--- src/rtl/fetch_pkg.sv ---
// fetch_pkg: shared widths, reset PC, fetch buffer entry type and fetch FSM states.
// Ports: none (package). Optional feature macro used by fetch_unit: FETCH_PERF_CNT_EN.
package fetch_pkg;
    localparam int ADDR_W = 8;
    localparam int INSTR_W = 16;
    localparam logic [ADDR_W-1:0] RESET_PC = 8'h00;
    typedef struct packed {
        logic [ADDR_W-1:0]  pc;
        logic [INSTR_W-1:0] instr;
    } fetch_entry_t;
    typedef enum logic {RUN, HALTED} state_e;
endpackage

--- src/rtl/fetch_skid_fifo.sv ---
// fetch_skid_fifo: 2-entry FIFO of fetch_entry_t with push/pop/flush; head is zero when empty.
// Ports: clk, rst_n (async active-low), i_data/i_push (write), i_pop (consume head),
//        i_flush (drop all entries), o_head (current head), o_count (0..2).
// The caller never pushes when full without popping and never pops when empty.
module fetch_skid_fifo
    import fetch_pkg::*;
(
    input  logic         clk,
    input  logic         rst_n,
    input  fetch_entry_t i_data,
    input  logic         i_push,
    input  logic         i_pop,
    input  logic         i_flush,
    output fetch_entry_t o_head,
    output logic [1:0]   o_count
);
    fetch_entry_t r_e0, r_e1;
    logic [1:0]   r_count;

    always_ff @(posedge clk or negedge rst_n) begin
        if (!rst_n) begin
            r_e0    <= '0;
            r_e1    <= '0;
            r_count <= '0;
        end else if (i_flush) begin
            r_count <= '0;
        end else begin
            // r_e0 is always the head; r_e1 holds the second entry when count=2
            if (i_pop)
                r_e0 <= (i_push && r_count == 2'd1) ? i_data : r_e1;
            else if (i_push && r_count == 2'd0)
                r_e0 <= i_data;
            if (i_push && (i_pop ? r_count == 2'd2 : r_count == 2'd1))
                r_e1 <= i_data;
            r_count <= r_count + {1'b0, i_push} - {1'b0, i_pop};
        end
    end

    assign o_head  = (r_count != 2'd0) ? r_e0 : '0;
    assign o_count = r_count;
endmodule

--- src/rtl/fetch_unit.sv ---
// fetch_unit: instruction fetch stage; owns the PC, reads imem combinationally and buffers {pc, instr} for decode.
// Ports: clk, rst_n (async active-low); imem_addr/imem_rd (instruction memory);
//        br_taken/br_target (redirect from execute); halt (level, stops fetch);
//        dec_valid/dec_ready/dec_instr/dec_pc (decode handshake).
// Optional: define FETCH_PERF_CNT_EN to add perf_fetch_cnt[15:0], a saturating count of pushes.
module fetch_unit #(
    parameter int                ADDR_W   = fetch_pkg::ADDR_W,
    parameter int                INSTR_W  = fetch_pkg::INSTR_W,
    parameter logic [ADDR_W-1:0] RESET_PC = fetch_pkg::RESET_PC
) (
    input  logic               clk,
    input  logic               rst_n,
    output logic [ADDR_W-1:0]  imem_addr,
    input  logic [INSTR_W-1:0] imem_rd,
    input  logic               br_taken,
    input  logic [ADDR_W-1:0]  br_target,
    input  logic               halt,
    output logic               dec_valid,
    input  logic               dec_ready,
    output logic [INSTR_W-1:0] dec_instr,
    output logic [ADDR_W-1:0]  dec_pc
`ifdef FETCH_PERF_CNT_EN
    ,
    output logic [15:0]        perf_fetch_cnt
`endif
);
    import fetch_pkg::*;

    state_e       r_state, w_state_nxt;
    logic [ADDR_W-1:0] r_pc;
    logic [1:0]   w_count;
    logic         w_pop, w_fetch;
    fetch_entry_t w_push_entry, w_head;

    always_ff @(posedge clk or negedge rst_n) begin
        if (!rst_n) begin
            r_state <= RUN;
            r_pc    <= RESET_PC;
        end else begin
            r_state <= w_state_nxt;
            r_pc    <= br_taken ? br_target : w_fetch ? r_pc + 1'b1 : r_pc;
        end
    end

    always_comb begin
        w_state_nxt = r_state;
        w_pop       = dec_valid & dec_ready;
        w_fetch     = 1'b0;
        w_state_nxt = (r_state == RUN) ? ((halt && !br_taken) ? HALTED : RUN)
                                       : (halt ? HALTED : RUN);
        // count - pop < 2: a full buffer only accepts a push when its head leaves
        w_fetch     = (r_state == RUN) && !halt && !br_taken && !(w_count == 2'd2 && !w_pop);
    end

    assign w_push_entry = '{pc: r_pc, instr: imem_rd};

    fetch_skid_fifo u_fifo (
        .clk     (clk),
        .rst_n   (rst_n),
        .i_data  (w_push_entry),
        .i_push  (w_fetch),
        .i_pop   (w_pop),
        .i_flush (br_taken),
        .o_head  (w_head),
        .o_count (w_count)
    );

    assign imem_addr = r_pc;
    assign dec_valid = w_count != 2'd0;
    assign dec_instr = w_head.instr;
    assign dec_pc    = w_head.pc;

`ifdef FETCH_PERF_CNT_EN
    logic [15:0] r_perf;
    always_ff @(posedge clk or negedge rst_n) begin
        if (!rst_n)
            r_perf <= '0;
        else if (w_fetch && r_perf != 16'hFFFF)
            r_perf <= r_perf + 16'd1;
    end
    assign perf_fetch_cnt = r_perf;
`endif
endmodule

--- config.mk ---
export PLATFORM = ihp-sg13g2
export DESIGN_NAME = fetch_unit
export DESIGN_NICKNAME = d
export VERILOG_FILES = /design/src/rtl/fetch_pkg.sv /design/src/rtl/fetch_skid_fifo.sv /design/src/rtl/fetch_unit.sv
export SDC_FILE = /design/constraint.sdc
export NUM_CORES = 1
export LEC_CHECK = 0
export BUFFER_PORTS_ARGS = -buffer_cell sg13g2_buf_2
export CORE_ASPECT_RATIO = 0.6
export CORE_UTILIZATION = 50
export DETAILED_ROUTE_END_ITERATION = 12
export GPL_TIMING_DRIVEN = 1
export HOLD_SLACK_MARGIN = 0.03
export PLACE_DENSITY_LB_ADDON = 0.15
export REMOVE_ABC_BUFFERS = 1
export SYNTH_ARGS = -nofsm -noshare
export SYNTH_HDL_FRONTEND = slang
export SYNTH_HIERARCHICAL = 1
export SYNTH_SLANG_ARGS = --single-unit
--- constraint.sdc ---
create_clock -name clk -period 1.9 [get_ports clk]
set_clock_uncertainty 0.1 [all_clocks]
set_input_delay 0.19 -clock clk [delete_from_list [all_inputs] [get_ports clk]]
set_output_delay 0.19 -clock clk [all_outputs]
set_load 0.01 [all_outputs]
==> results of run 1 <==
[timing repair]
action	in CTS	in global routing
hold endpoints to repair	25	0
endpoints found under the setup margin	0	24
resized for setup	0	1
hold buffers	27	0
[logic make-up after synthesis]
kind of cell           Yosys count
flip-flops                      59
AO/OA/AOI/OAI                   11
multiplexers                    73
buffers and inverters           18
AND/OR/NAND/NOR                 59
XOR/XNOR                        11
[power groups by stage]
stage	clock, µW	sequential, µW	combinational (µW)
floorplan	0	2540	873
global placement	0	2600	1210
detailed placement	0	2600	1230
CTS	1000	2590	1260
global route	1060	2640	1370
finish	988	2590	1250
[cell usage in the layout, fill, tap and decap left out]
cell / netlist / layout
buf_8: 2 / 16
nand4_1: 1 / 1
a21oi_1: 1 / 1
nor2b_2: 0 / 1
xnor2_1: 9 / 9
nand2_2: 1 / 1
nor2_1: 4 / 4
o21ai_1: 9 / 9
nand2_1: 10 / 10
mux2_1: 73 / 73
buf_2: 2 / 64
buf_4: 4 / 1
nor4_1: 2 / 2
nor4_2: 1 / 1
nor3_2: 1 / 1
dfrbpq_1: 59 / 59
nor3_1: 3 / 3
and2_1: 1 / 1
xor2_1: 2 / 2
nand2b_1: 2 / 2
inv_1: 6 / 11
a22oi_1: 1 / 1
or2_1: 1 / 1
nor2b_1: 27 / 26
nor2_2: 3 / 3
dlygate4sd3_1: 0 / 27
nand3b_1: 2 / 2
buf_1: 4 / 25
[worst max path at each step]
stage	from	endpoint	slack, ps	cells past startpoint
finish	halt	u_fifo/r_e0[22]$_DFFE_PN0P_	140	10
global route	u_fifo/o_count[0]$_DFF_PN0_	u_fifo/r_e0[22]$_DFFE_PN0P_	40	8
CTS	u_fifo/o_count[0]$_DFF_PN0_	u_fifo/r_e0[22]$_DFFE_PN0P_	110	8
detailed placement	u_fifo/o_count[0]$_DFF_PN0_	u_fifo/r_e0[5]$_DFFE_PN0P_	130	8
global placement	u_fifo/o_count[0]$_DFF_PN0_	u_fifo/r_e0[18]$_DFFE_PN0P_	240	8
floorplan	u_fifo/o_count[0]$_DFF_PN0_	u_fifo/r_e0[0]$_DFFE_PN0P_	-390	7
[layer usage]
| layer | vias to the layer above | GRT usage |
|---|---|---|
| Metal3 | 11 | 0.113 |
| Metal4 | 0 | 0 |
| Metal5 | - | 0 |
| Metal1 | 1088 | - |
| Metal2 | 885 | 0.171 |
[stage by stage]
step	setup slack [ps]	total power, µW
after floorplan	-388	3420
after global placement	241	3810
after detailed placement	127	3830
after CTS	112	4860
after global routing	35.7	5070
final	138	4830
[final cells by class]
cell class / count / area share
repair buffers: 116 / 0.180
flip-flops and latches: 59 / 0.432
clock buffers: 17 / 0.0586
multi-input cells: 154 / 0.320
inverters: 6 / 0.00489
clock inverters: 5 / 0.00407
[critical path, cell delays in order]
cell and delay, ps:
dlygate4sd3_1 360, buf_2 90, nor2_2 70, nor2b_1 150, nor2b_2 200, inv_1 50, o21ai_1 210, buf_1 230
mux2_1 200, mux2_1 120
[state kept, by name, summed over array words and instances (netlist names)]
name and cells:
r_state 1, u_fifo/r_e1 24, u_fifo/o_count 2, imem_addr 8, u_fifo/r_e0 24
==> impl_metrics.toml, run 1 <==
[pwr]
p_sw_uw = 1020
p_sw_frac = 0.211
p_comb_frac = 0.260
powerDensity_mw_per_mm2 = 722
ir_drop_v = 0.00549
power_leakage_uw = 0.259
p_seq_frac = 0.536
p_int_uw = 3810
p_clk_frac = 0.205

[worst_setup_path]
end_kind = "flip-flop"
startpoint_type = "input pin"
timing.reg2reg.setup_slack_ps = 140
cp_max_fo = 6
r2r-start = "u_fifo/o_count[0]$_DFF_PN0_"
critical_path_class = "in2reg"
crit_arrival_ps = 1870
r2r_end = "u_fifo/r_e0[22]$_DFFE_PN0P_"
rr_worst_depth = 8
cp.required_ps = 2000

[timing]
worstMarginPinSlew_ps = 260
max-slew-margin-rel = 0.896
rsz0062_at_grt = "no"
max_clock_freq_mhz = 568
fin_setup_tns_ps = 0
hold_viol = 0
drv_fanout = 1
fin_crit_sh = 0.927
final_max_slew_viol_count = 0
period_minus_slack_ps = 1760
fin_hold_ws_ps = 127
finalSetupViolations = 0

[cells_and_area]
design_area_mm2 = 0.00668
multiInputGateArea_mm2 = 0.00214
diodes = 0
fillers = 448
fin_util = 0.672
stdcell_count = 357
fin_nets = 383
syn_to_final_growth_pct = 28.3
regArea_mm2 = 0.00289
final_layout_size_suffix_gt1_frac = 0.246

[grt]
grt_pass1_vias = 2240
grt_max_degree = 17
grtUsageTotal = 0.0688
grt-ovfl-total = 0
grt_pass1_wl_um = 14500
antenna_found_initial = 0

[floorplanning]
die_w_um = 167
rows = 20
die_h_um = 114
dieArea_mm2 = 0.0190
core_area_mm2 = 0.00994
taps = 0
pin_count = 62
initial_core_util = 0.524

[yosys]
muxShareOfSynthArea = 0.254
ys_top_cells_by_area = "dfrbpq_1, mux2_1, nor2b_1, xnor2_1, o21ai_1"
synth_compound_area_frac = 0.0195
synthDistinctLibCells = 26
syn-instance-count = 231
yosysWarnings = 4
synth-xor-area-share = 0.0306
syn_avg_cell_area_um2 = 22.6
synth-simple-area-share = 0.106
ys_seq_area_frac = 0.555
yosysTopAreaCellShare = 0.555
synth_comb_area_leader = "multiplexers"
synth_common_cells = "mux2_1, dfrbpq_1, nor2b_1, nand2_1"
yosys_register_bits = 59
synth_area_mm2 = 0.00521
synth_most_common_cell = "mux2_1"
synth_top_area_cell = "dfrbpq_1"
synthFlopType = "dfrbpq_1"

[placed_design]
placed_cell_area_mm2 = 0.00582
port_buffers = 61
gp_congestion = 0.481
place_hpwl_um = 6730
place_inst = 308

[run_status]
violations = "max-fanout violations"
status = "complete, but fails checks"

[route]
dr_wl_metal4_um = 87
dr_wl_metal3_um = 4190
drt_iter0_drc = 92
post_drt_wl_per_cell_um = 25.2
drc_errors = 0
route.antenna.remaining_nets = 0
wl_metal2_um = 4710
via_count = 1984
first_pass_iters = 4
avgViaCountPerCell = 5.56
totalWireLength_um = 8990
highest_layer = "Metal4"

[hold_path]
hold_class = "in2reg"
whs_endpoint = "u_fifo/r_e0[18]$_DFFE_PN0P_"
hold_depth = 3
min_from = "br_taken"

[clock_network]
cts_buffer_depth = 2
numCtsBuffers = 17
root_buffer = "buf_4"
clock_latency_ps = 320
cts.sinks = 59
clk_pin_slew_ps = 30
cts_tree = "done"
postCtsSetupRepairBufs = 0
htree_levels = 4

[flow_run]
drv_cap = 0
(Power assumes the default switching activity.)
==> run 2, diff against run 1 <==
--- a/config.mk
+++ b/config.mk
@@ -11,6 +11,7 @@
 export DETAILED_ROUTE_END_ITERATION = 12
 export GPL_TIMING_DRIVEN = 1
 export HOLD_SLACK_MARGIN = 0.03
+export MAX_ROUTING_LAYER = Metal4
 export PLACE_DENSITY_LB_ADDON = 0.15
 export REMOVE_ABC_BUFFERS = 1
 export SYNTH_ARGS = -nofsm -noshare
==> run 2 against run 1 <==
Compared with the run above: highest routed layer unchanged; via count is 0.45% lower; sequential power hardly changed; clock power hardly changed; final area stayed put; the run still ends with max-fanout violations unresolved; global-route usage is 2.8 points higher; register-to-register slack hardly changed; sequential share of layout area stayed put; die area stayed put; setup slack hardly changed; first-iteration DRC count is 15% higher; clock-buffer cell count stayed put.
==> impl_metrics.toml, run 2 (same netlist as run 1, synthesis figures left out) <==
[run_status]
status = "complete, but fails checks"
violations = "max-fanout violations"

[timing]
final_max_slew_viol_count = 0
fin_crit_sh = 0.927
finalSetupViolations = 0
fin_ws_ps = 139
worstMarginPinSlew_ps = 251
max_clock_freq_mhz = 568
period_minus_slack_ps = 1760
max-slew-margin-rel = 0.900
drv_fanout = 1
hold_viol = 0
rsz0062_at_grt = "no"

[placed_design]
port_buffers = 61
gp_congestion = 0.594
place_ws_ps = 127
place_inst = 308
place_hpwl_um = 6730
placed_cell_area_mm2 = 0.00582

[cells_and_area]
final_layout_size_suffix_gt1_frac = 0.246
design_area_mm2 = 0.00668
syn_to_final_growth_pct = 28.3
layout_commonest_cell = "mux2_1"
diodes = 0
most-common-layout-cells = "mux2_1, buf_2, dfrbpq_1"
fillers = 448
fin_nets = 383
stdcell_count = 357

[hold_path]
hold_class = "in2reg"
hold_depth = 3

[pwr]
power_uw = 4830
ir_drop_v = 0.00550
powerDensity_mw_per_mm2 = 722
power_leakage_uw = 0.259
p_int_uw = 3810
p_clk_frac = 0.204
p_seq_frac = 0.536
p_comb_frac = 0.260
p_sw_frac = 0.211
p_sw_uw = 1020

[floorplanning]
initial_core_util = 0.524
taps = 0
pin_count = 62
dieArea_mm2 = 0.0190
core_area_mm2 = 0.00994
die_w_um = 167
rows = 20
die_h_um = 114

[worst_setup_path]
startpoint_type = "input pin"
cp.required_ps = 2000
rr_worst_depth = 8
critical_path_class = "in2reg"
cp_max_fo = 6
timing.reg2reg.setup_slack_ps = 150
crit_arrival_ps = 1870
end_kind = "flip-flop"

[clock_network]
numCtsBuffers = 17
clock_latency_ps = 320
postCtsSetupRepairBufs = 0
cts_tree = "done"
cts.sinks = 59
root_buffer = "buf_4"
cts_buffer_depth = 2
clk_pin_slew_ps = 30
htree_levels = 4

[grt]
grt_max_degree = 17
grt_pass1_wl_um = 14600
antenna_found_initial = 0
grt_pass1_vias = 2253
grt-ovfl-total = 0
grtUsageTotal = 0.0969

[route]
totalWireLength_um = 8990
post_drt_wl_per_cell_um = 25.2
drt_iter0_drc = 106
route.antenna.remaining_nets = 0
via_count = 1975
first_pass_iters = 4
dr_wl_metal4_um = 58
drc_errors = 0
avgViaCountPerCell = 5.53
dr_wl_metal3_um = 4190
highest_layer = "Metal4"
wl_metal2_um = 4740

[flow_run]
drv_cap = 0
-- run 2: routing by layer --
layer / track usage / up-vias
Metal1: - / 1088
Metal2: 0.172 / 875
Metal3: 0.113 / 12
Metal4: 0 / 0
Metal5: - / -
-- run 2: final timing paths --
kind / from / to
setup reg to reg: u_fifo/o_count[0]$_DFF_PN0_ / u_fifo/r_e0[22]$_DFFE_PN0P_
hold / removal: br_taken / u_fifo/r_e0[18]$_DFFE_PN0P_
max in group asynchronous: rst_n / u_fifo/r_e0[6]$_DFFE_PN0P_
min in group asynchronous: rst_n / imem_addr[6]$_DFFE_PN0P_
setup / recovery: halt / u_fifo/r_e0[22]$_DFFE_PN0P_
hold reg to reg: u_fifo/r_e0[2]$_DFFE_PN0P_ / u_fifo/r_e0[2]$_DFFE_PN0P_
-- run 2: final cells by class --
| cell class | instances | area [µm²] | area share |
|---|---|---|---|
| clock buffers | 17 | 392 | 0.0586 |
| clock inverters | 5 | 27.2 | 0.00407 |
| inverters | 6 | 32.7 | 0.00489 |
| multi-input cells | 154 | 2140 | 0.320 |
| flip-flops and latches | 59 | 2890 | 0.432 |
| repair buffers | 116 | 1200 | 0.180 |
-- run 2: power by group through the flow --
stage                     clock network, µW  logic (µW)  registers, µW
final                                   987        1250           2590
after global routing                   1060        1370           2640
after CTS                              1000        1260           2590
after detailed placement                  0        1230           2600
after global placement                    0        1210           2600
after floorplan                           0         873           2540
-- run 2: worst max-delay path, stage by stage --
cell	delay, ps
dlygate4sd3_1	360
buf_2	90
nor2_2	70
nor2b_1	150
nor2b_2	200
inv_1	50
o21ai_1	210
buf_1	230
mux2_1	200
mux2_1	120
-- run 2: through the flow --
step	TNS (ps)	utilization	hold WS (ps)
floorplan	-11410	-	146
global placement	0	0.585	206
detailed placement	0	0.585	208
CTS	0	0.672	115
global route	0	0.672	137
finish	0	0.672	129
-- run 2: what timing repair did --
action | in CTS | in global routing
gates resized for setup | 0 | 1
hold buffers | 27 | 0
endpoints found under the hold margin | 25 | 0
setup endpoints to repair | 0 | 24
==> run 3, diff against run 2 <==
--- a/config.mk
+++ b/config.mk
@@ -7,7 +7,7 @@
 export LEC_CHECK = 0
 export BUFFER_PORTS_ARGS = -buffer_cell sg13g2_buf_2
 export CORE_ASPECT_RATIO = 0.6
-export CORE_UTILIZATION = 50
+export CORE_UTILIZATION = 55
 export DETAILED_ROUTE_END_ITERATION = 12
 export GPL_TIMING_DRIVEN = 1
 export HOLD_SLACK_MARGIN = 0.03
==> run 3 against run 2 <==
Compared with the run above: the flow still finishes with violations (max-fanout violations); sequential power barely moved; non-clock buffer count rose by 2; via count rose by 2.8%; maximum frequency fell by 0.52%; total power rose by 0.73%; die area fell by 6.8%; final area rose by 0.92%; global-route usage rose by 1.0 points; sequential cell count did not move; critical path depth fell by 2; setup slack got worse by 9.2 ps; highest routed layer unchanged.
==> impl_metrics.toml, run 3 (same netlist as run 1, synthesis figures left out) <==
[flow_run]
drv_cap = 0

[worst_setup_path]
critical_path.max_stage_delay_ps = 260
crit_family = "simple AND/OR/NAND/NOR gates"
end_kind = "flip-flop"
crit_slowest_cell = "buf_1"
critical_path_class = "reg2reg"
worst_path_most_repeated_cell = "buf_1"
startpoint_type = "flip-flop"
crit_end = "u_fifo/r_e1[1]$_DFFE_PN0P_"
r2r-start = "u_fifo/o_count[1]$_DFF_PN0_"
path_depth = 8
timing.reg2reg.setup_slack_ps = 130
crit_buf_inv = 3
crit_start = "u_fifo/o_count[1]$_DFF_PN0_"
cp_max_fo = 8
crit_arrival_ps = 1880
r2r_end = "u_fifo/r_e1[1]$_DFFE_PN0P_"
cp.required_ps = 2010
cp_cell_sequence = "inv_1, nor3_2, nor2b_1, nor2b_2, nand3b_1, buf_1, buf_1, mux2_1"
rr_worst_depth = 8

[placed_design]
port_buffers = 61
place_inst = 305
place_hpwl_um = 6830
gp_congestion = 0.612

[route]
dr_wl_metal4_um = 148
post_drt_wl_per_cell_um = 26.4
route.antenna.remaining_nets = 0
wl_metal2_um = 5110
avgViaCountPerCell = 5.66
drc_errors = 0
first_pass_iters = 4
drt_iter0_drc = 131
totalWireLength_um = 9490
dr_wl_metal3_um = 4230
via_count = 2031

[floorplanning]
die_w_um = 161
taps = 0
initial_core_util = 0.579
rows = 19
dieArea_mm2 = 0.0177
core_area_mm2 = 0.00900
pin_count = 62
die_h_um = 110

[timing]
fin_hold_ws_ps = 176
drv_fanout = 1
max_clock_freq_mhz = 565
worstMarginPinSlew_ps = 268
hold_viol = 0
rsz0062_at_grt = "no"
finalSetupViolations = 0
final_max_slew_viol_count = 0
max-slew-margin-rel = 0.893
fin_crit_sh = 0.932
period_minus_slack_ps = 1770

[cells_and_area]
fin_nets = 385
layout_commonest_cell = "mux2_1"
diodes = 0
most-common-layout-cells = "mux2_1, buf_2, dfrbpq_1"
final_layout_size_suffix_gt1_frac = 0.248
syn_to_final_growth_pct = 29.5
stdcell_count = 359

[grt]
grt_max_degree = 17
grt_pass1_wl_um = 15200
grtUsageTotal = 0.107
antenna_found_initial = 0
grt-ovfl-total = 0
grt_pass1_vias = 2283

[clock_network]
clk_pin_slew_ps = 30
clock_latency_ps = 330
numCtsBuffers = 17
root_buffer = "buf_4"
postCtsSetupRepairBufs = 0
cts_buffer_depth = 2
htree_levels = 4
cts_tree = "done"
cts.sinks = 59

[pwr]
powerDensity_mw_per_mm2 = 721
ir_drop_v = 0.0188
power_leakage_uw = 0.199

[run_status]
violations = "max-fanout violations"
status = "complete, but fails checks"

[hold_path]
hold_class = "in2reg"
[run 3: changes by cell type in the layout (fill, tap and decap cells not counted)]
| cell | delta |
|---|---|
| buf_1 | -4 |
| dlygate4sd3_1 | +5 |
| buf_2 | +1 |
[run 3: per-stage QoR]
stage	total power (µW)	util	TNS, ps	worst slack (ps)	area [µm²]
detailed placement	3840	0.645	0	84.4	5800
CTS	4890	0.749	0	98.2	6740
global placement	3800	0.645	0	203	5800
finish	4860	0.750	0	129	6750
floorplan	3420	-	-11410	-388	5060
global route	5100	0.750	0	5.43	6750
[run 3: what timing repair did]
item	in CTS	in global routing
gates resized for setup	0	1
setup endpoints to repair	0	23
endpoints found under the hold margin	29	0
hold buffers	32	0
[run 3: how the worst min path moves through the flow]
| stage | cells past startpoint | to | from |
|---|---|---|---|
| 2_1_floorplan | 1 | u_fifo/o_count[0]$_DFF_PN0_ | br_taken |
| 3_3_place_gp | 1 | u_fifo/r_e0[10]$_DFFE_PN0P_ | u_fifo/r_e0[10]$_DFFE_PN0P_ |
| 3_5_place_dp | 1 | u_fifo/r_e0[2]$_DFFE_PN0P_ | u_fifo/r_e0[2]$_DFFE_PN0P_ |
| 4_1_cts | 4 | imem_addr[6]$_DFFE_PN0P_ | br_taken |
| 5_1_grt | 5 | u_fifo/o_count[0]$_DFF_PN0_ | br_taken |
| 6_report | 4 | imem_addr[6]$_DFFE_PN0P_ | br_taken |
[run 3: area by class of cell]
type | instances | area, µm²
clock buffers | 17 | 392
multi-input cells | 154 | 2140
fillers | 363 | 2250
repair buffers | 118 | 1260
inverters | 6 | 32.7
flip-flops and latches | 59 | 2890
clock inverters | 5 | 27.2
[run 3: routing by layer]
| metal | up-vias | share of wire | GRT usage |
|---|---|---|---|
| Metal1 | 1093 | - | - |
| Metal2 | 921 | 0.54 | 0.195 |
| Metal3 | 17 | 0.45 | 0.122 |
| Metal4 | 0 | 0.016 | 0 |
| Metal5 | - | 0 | - |
[run 3: worst register-to-register path: stages, from the launching register on]
cell and delay [ps]:
dfrbpq_1 250, inv_1 70, nor3_2 240, nor2b_1 120, nor2b_2 140, nand3b_1 60
buf_1 200, buf_1 260, mux2_1 210
[run 3: where the power goes]
group          switching (µW)  internal, µW  total (µW)
Combinational             495           775        1270
Sequential                188          2400        2590
Clock                     362           640        1000
